===== config.mk =====
export PLATFORM = ihp-sg13g2
export DESIGN_NAME = gates_pipe
export DESIGN_NICKNAME = d
export VERILOG_FILES = /design/src/rtl/gates_pipe.sv
export SDC_FILE = /design/constraint.sdc
export NUM_CORES = 1
export LEC_CHECK = 0
export BUFFER_PORTS_ARGS = -buffer_cell sg13g2_buf_4
export CORE_UTILIZATION = 50
export DETAILED_ROUTE_END_ITERATION = 8
export GPL_ROUTABILITY_DRIVEN = 0
export GPL_TIMING_DRIVEN = 0
export PLACE_DENSITY = 0.77
export SKIP_CTS_REPAIR_TIMING = 1
export SYNTH_ARGS = -nofsm -noshare
export SYNTH_HDL_FRONTEND = slang
export SYNTH_SLANG_ARGS = --single-unit
export TNS_END_PERCENT = 20

===== constraint.sdc =====
create_clock -name clk -period 2.8 [get_ports clk]
set_input_delay 0.56 -clock clk [delete_from_list [all_inputs] [get_ports clk]]
set_output_delay 0.56 -clock clk [all_outputs]
set_load 0.05 [all_outputs]

===== src/rtl/gates_pipe.sv =====
// Two-stage valid/ready pipeline computing vz = (va OP vb) | ~(vc & vd).
// Also provides reduction flags and a saturating count of output transfers.
module gates_pipe #(
  parameter int unsigned W     = 4,
  parameter int unsigned CNT_W = 8
) (
  input  logic             clk,
  input  logic             rst,
  input  logic             in_valid,
  output logic             in_ready,
  input  logic [1:0]       op,
  input  logic [W-1:0]     va,
  input  logic [W-1:0]     vb,
  input  logic [W-1:0]     vc,
  input  logic [W-1:0]     vd,
  output logic             out_valid,
  input  logic             out_ready,
  output logic [W-1:0]     vy,
  output logic [W-1:0]     vz,
  output logic             y_all,
  output logic             y_any,
  input  logic             cnt_clr,
  output logic [CNT_W-1:0] txn_cnt
);

  localparam logic [CNT_W-1:0] CNT_MAX = '1;

  logic         s1_v;
  logic [W-1:0] s1_ab;
  logic [W-1:0] s1_ncd;
  logic [W-1:0] ab_c;
  logic [W-1:0] ncd_c;
  logic [W-1:0] s2_vz_c;
  logic         s2_load_c;
  logic         s1_load_c;
  logic         accept_c;
  logic         xfer_c;

  // Operand stage logic
  always_comb begin
    ab_c = '0;
    unique case (op)
      2'b00:   ab_c = va & vb;
      2'b01:   ab_c = va | vb;
      2'b10:   ab_c = va ^ vb;
      default: ab_c = ~(va & vb);
    endcase
    ncd_c   = ~(vc & vd);
    s2_vz_c = s1_ab | s1_ncd;
  end

  // Advance and handshake control; in_ready is the only path from out_ready
  always_comb begin
    s2_load_c = s1_v & (~out_valid | out_ready);
    s1_load_c = ~s1_v | s2_load_c;
    in_ready  = ~rst & s1_load_c;
    accept_c  = in_valid & in_ready;
    xfer_c    = out_valid & out_ready;
  end

  // Stage 1: captures ab and ncd of the accepted beat
  always_ff @(posedge clk) begin
    if (rst) begin
      s1_v   <= 1'b0;
      s1_ab  <= '0;
      s1_ncd <= '0;
    end else if (s1_load_c) begin
      s1_v <= accept_c;
      if (accept_c) begin
        s1_ab  <= ab_c;
        s1_ncd <= ncd_c;
      end
    end
  end

  // Stage 2: result registers, held stable while stalled
  always_ff @(posedge clk) begin
    if (rst) begin
      out_valid <= 1'b0;
      vy        <= '0;
      vz        <= '0;
      y_all     <= 1'b0;
      y_any     <= 1'b0;
    end else if (s2_load_c) begin
      out_valid <= 1'b1;
      vy        <= s1_ab;
      vz        <= s2_vz_c;
      y_all     <= &s2_vz_c;
      y_any     <= |s2_vz_c;
    end else if (xfer_c) begin
      out_valid <= 1'b0;
    end
  end

  // Saturating transfer counter; clear wins over a simultaneous transfer
  always_ff @(posedge clk) begin
    if (rst) begin
      txn_cnt <= '0;
    end else if (cnt_clr) begin
      txn_cnt <= '0;
    end else if (xfer_c && (txn_cnt != CNT_MAX)) begin
      txn_cnt <= txn_cnt + CNT_W'(1);
    end
  end

endmodule

### After elaboration in Yosys (flattened, before gate mapping)

Cells that the tools add are included.

* $add $sub $neg: 1
* mux-type cells: 3
* reductions and logical operators: 7
* equal/unequal tests: 3
* bitwise logic cells: 16

Operators by type and width (count)
* one-hot mux 4 bit (3 select lines): 1
* adder 8 x 1 -> 8 bit, second input constant: 1
* AND 4 bit: 2
* inequality test 8 bit, second input constant: 1
* NOT 4 bit: 2
* OR 4 bit: 2
* AND 1 bit: 4
* AND reduction 4 bit: 1
* OR reduction 4 bit: 1
* bitwise XOR 4 bit: 1
* NOT 1 bit: 3
* == test 2 x 1 -> 1 bit, second input constant: 1
* == test 2 bit, second input constant: 1
* logical NOT 2 bit: 1
* two-way mux 1 bit: 2
* OR 1 bit: 2
* AND reduction 2 bit: 1
* nonzero test 2 bit: 1
* OR reduction 2 bit: 1
* logical AND 1 bit: 1

* register bits: 28
* output and inout bits: 20

### Depth between registers and ports, before layout

* depth in word-level cells: 7
* gate-level depth with buffers: 6
* depth with buffers taken out: 4

### Least setup slack after synthesis

Ideal clock, no wire load.

* kind: input -> output
* from: input port rst
* to: output port in_ready
* cell stages on the path: 3
* path slack: 1.127 ns
* data arrival time: 1.113 ns
* data required time: 2.240 ns
* path buffers: 2
* path through: buf_2 > buf_1 > nor2b_1

* longest elaborated chain between the ends: 2

RTL lines
* start: declaration: RTL line 8 `input logic rst,`
* NOT 1 bit: RTL line 56 `in_ready = ~rst & s1_load_c;`
* AND 1 bit: RTL line 56
* end: declaration: RTL line 10 `output logic in_ready,`

Every way passes these cells.

### Worst setup path after layout

Ends and elaborated chain as after synthesis.

==> implementation parameters <==
Parameter                              Value

Finish
  Share of layout cells above drive strength 1 ... 21.9%
  Area delta synth->final ... 34.3%
  Number of nets in the layout ... approximately 270
  Final cell count without fillers ... approximately 240
  Diodes inserted ... 0
  Final design area excluding fillers ... roughly 3500 um^2
  Final standard cell utilization of the core ... slightly above 70%

Global route
  GRT overflow ... 0
  Number of global-route vias before repair ... approximately 1400
  Largest net degree at the start of global routing ... 9
  Total track usage ... 6.61%
  Number of antenna violations at the first check in global routing ... 0
  First-pass GRT wire length ... about 8.3 mm

Timing
  Least-Margin Pin Slew ... 0.252 ns
  Min Tclk post-route ... 1.65 ns
  Setup Skew ... 0.000888 ns
  Final setup TNS ... 0 ns
  Worst setup margin ... about 1.1 ns
  Endpoints failing hold ... 0
  Post-Route Hold Slack ... around 0.30 ns
  FMAX ... about 600 MHz
  Number of max-fanout violations in the final report ... 0
  Max Slew Vio Count ... 0
  Setup repair after global routing missed its margin ... false
  Final clock period utilization by the worst path ... about three fifths
  Slew headroom ... 90.0%
  Final setup viols ... 0

Power
  Switching power ... ~130 uW
  VDD IR max ... between 2 and 2.5 mV
  Pleak ... roughly 110 nW
  Share of power burned in registers ... between 70% and 80%
  Sum of internal, switching and leakage power ... just under 800 uW
  Cell-internal power ... between 600 and 700 uW
  Power density normalized to cell area ... ~230 nW/um^2
  Part of the total power dissipated in combinational logic ... between 10% and 20%
  Share of power burned in the clock network ... between 10% and 20%
  Fraction of power spent switching nets ... between 10% and 20%

Drt
  Metal3 wire length ... ~2.2 mm
  Length of routed wiring on Metal2 ... 2.80 mm
  Routed via count ... between 1000 and 1500
  Top layer in use ... Metal4
  Iter 0 DRT Violations ... 63
  Per-cell via count in the routed design ... 5.43
  ANT nets after route ... 0
  Metal4 layer wire length in the routed design ... 135 um
  First drt pass iteration count ... 4
  Detail-routed net length per standard cell ... ~21 um
  Drt total wl ... between 5 and 6 mm
  DR DRC count ... 0

Synthesis
  Top cell types by occurrence after synthesis ... 31 x a21oi_1, 28 x dfrbpq_1, 23 x nand2_1, 15 x nor2_1, 11 x nor3_1
  Number of distinct library cell variants in the gate-level netlist after synthesis ... 25
  Most instantiated flip-flop cell in the synthesis netlist ... dfrbpq_1
  Cell count after synthesis ... between 150 and 200
  Post-synth top area share ... a little over half
  Synthesized cell area ... ~2600 um^2
  Library cell occupying the most area in the post-synthesis netlist ... dfrbpq_1
  Count of warnings emitted by yosys ... 1
  Fraction of the yosys area taken by sequential cells ... between 50% and 60%
  Most repeated cell in the gate-level netlist after synthesis ... a21oi_1
  Ranking of synthesized cells by area ... dfrbpq_1 52%, a21oi_1 11%, nand2_1 6.4%, nor2_1 4.2%, nor3_1 3.8%
  Register bit count reported by yosys ... 28
  Synthesized area per cell ... 16.0 um^2

CTS
  Num CTS Buffers ... 5
  Clock tree from TritonCTS ... done
  Maximum clock insertion buffer count ... 2
  Cell at the root of the clock tree ... buf_4
  Clock H-tree levels ... 2
  Clock insertion delay at the later pin of the skew report ... 0.19 ns
  Number of clock sinks ... 28
  Clock transition at the registers of the reported paths ... around 0.05 ns

Setup path
  Critical Path Start Type ... primary input
  Kind of capture point of the worst setup path ... primary output
  Ordered list of cells on the worst path ... buf_2 -> buf_1 -> buf_1 -> nor2b_1 -> buf_4
  Required @ worst endpoint ... between 2 and 2.5 ns
  Most used cell along the critical path ... buf_1
  Data arrival time of the critical path ... 1.09 ns
  Largest stage delay, worst path ... 0.14 ns
  Critical Path Slowest Stage Cell ... buf_1
  Top fanout value on the critical path ... 8
  WS Path Type ... primary input to primary output

Placement
  Placed wire-length estimate after detailed placement ... about 4.3 mm
  Port buffer count ... a little over 40
  Post-Place Cell Area ... around 3400 um^2
  Dpl ws ... between 1 and 1.5 ns
  Placed Instances ... ~240

Floorplanning
  Total die area ... roughly 12000 um^2
  Tap Count ... 0
  Horiz. Die Dim ... around 110 um
  Row count ... 18
  Die Y-Extent ... 107 um
  Placeable Area ... roughly 4900 um^2
  Number of I/O pins ... between 40 and 50
  Effective utilization at floorplan ... between 50% and 60%

Hold path
  Worst hold-check path type ... flop to flop

Run status
  Outcome ... finished clean

Run
  Max-cap violations ... 0
kinds of logic after synthesis:
logic type | count (synthesis) | synth area share [%]
mux | 1 | 0.762
buf+inv | 13 | 4.16
simple gates | 84 | 29.1
compound gates | 37 | 13.4
other cells | 1 | 0.277
flops | 28 | 52.4
power by group through the flow:
stage / clock, mW / combinational (mW) / sequential (mW)
finish: 0.146 / 0.0849 / 0.563
global route: 0.166 / 0.0927 / 0.563
floorplan: 0 / 0.0359 / 0.580
detailed placement: 0 / 0.0847 / 0.570
CTS: 0.153 / 0.0849 / 0.563
global placement: 0 / 0.0807 / 0.570
critical path: cells and delay by family:
| family | cells | cell delay [ns] |
|---|---|---|
| simple gates | 1 | 0.08 |
| buf+inv | 4 | 0.45 |
state kept, by name, indices dropped and copies added (netlist names), 4 cells and up:
register and cells:
txn_cnt 8, vy 4, vz 4, s1_ab 4
s1_ncd 4
layout make-up:
type                       instances  area [um^2]
clock buffer                       5         72.6
tie                               28          203
fill                             232         1380
timing repair buffer              46          631
buffer                             8         81.6
inverter                           5         27.2
sequential                        28         1370
multi-input combinational        122         1130
placed cells by master, fill, tap and decap left out, drive strengths merged, types with 2 or more instances in the layout:
master / count
a21o: 4
nor4: 2
tiehi: 28
nand3b: 2
inv: 5
dfrbpq: 28
nor3: 12
and3: 6
or4: 4
nor2b: 2
nand2: 23
a21oi: 31
nor2: 15
and2: 5
nand3: 4
o21ai: 2
or2: 6
buf: 59
routing by layer:
layer | track usage [%] | vias up
Metal1 | - | 719
Metal2 | 17.2 | 568
Metal3 | 10.1 | 28
Metal4 | 0 | 0
Metal5 | 0 | -
worst paths after layout:
path	from	end	slack, ns	depth (start not counted)
worst max-delay path	rst	in_ready	1.15	5
worst min-delay path	s1_ncd[3]$_SDFFE_PP0P_	s1_ncd[3]$_SDFFE_PP0P_	0.30	2
worst max register to register	out_valid$_SDFFE_PP0P_	s1_ncd[1]$_SDFFE_PP0P_	1.64	7
worst min register to register	s1_ncd[3]$_SDFFE_PP0P_	s1_ncd[3]$_SDFFE_PP0P_	0.30	2
Power figures use the tool's default switching activity.
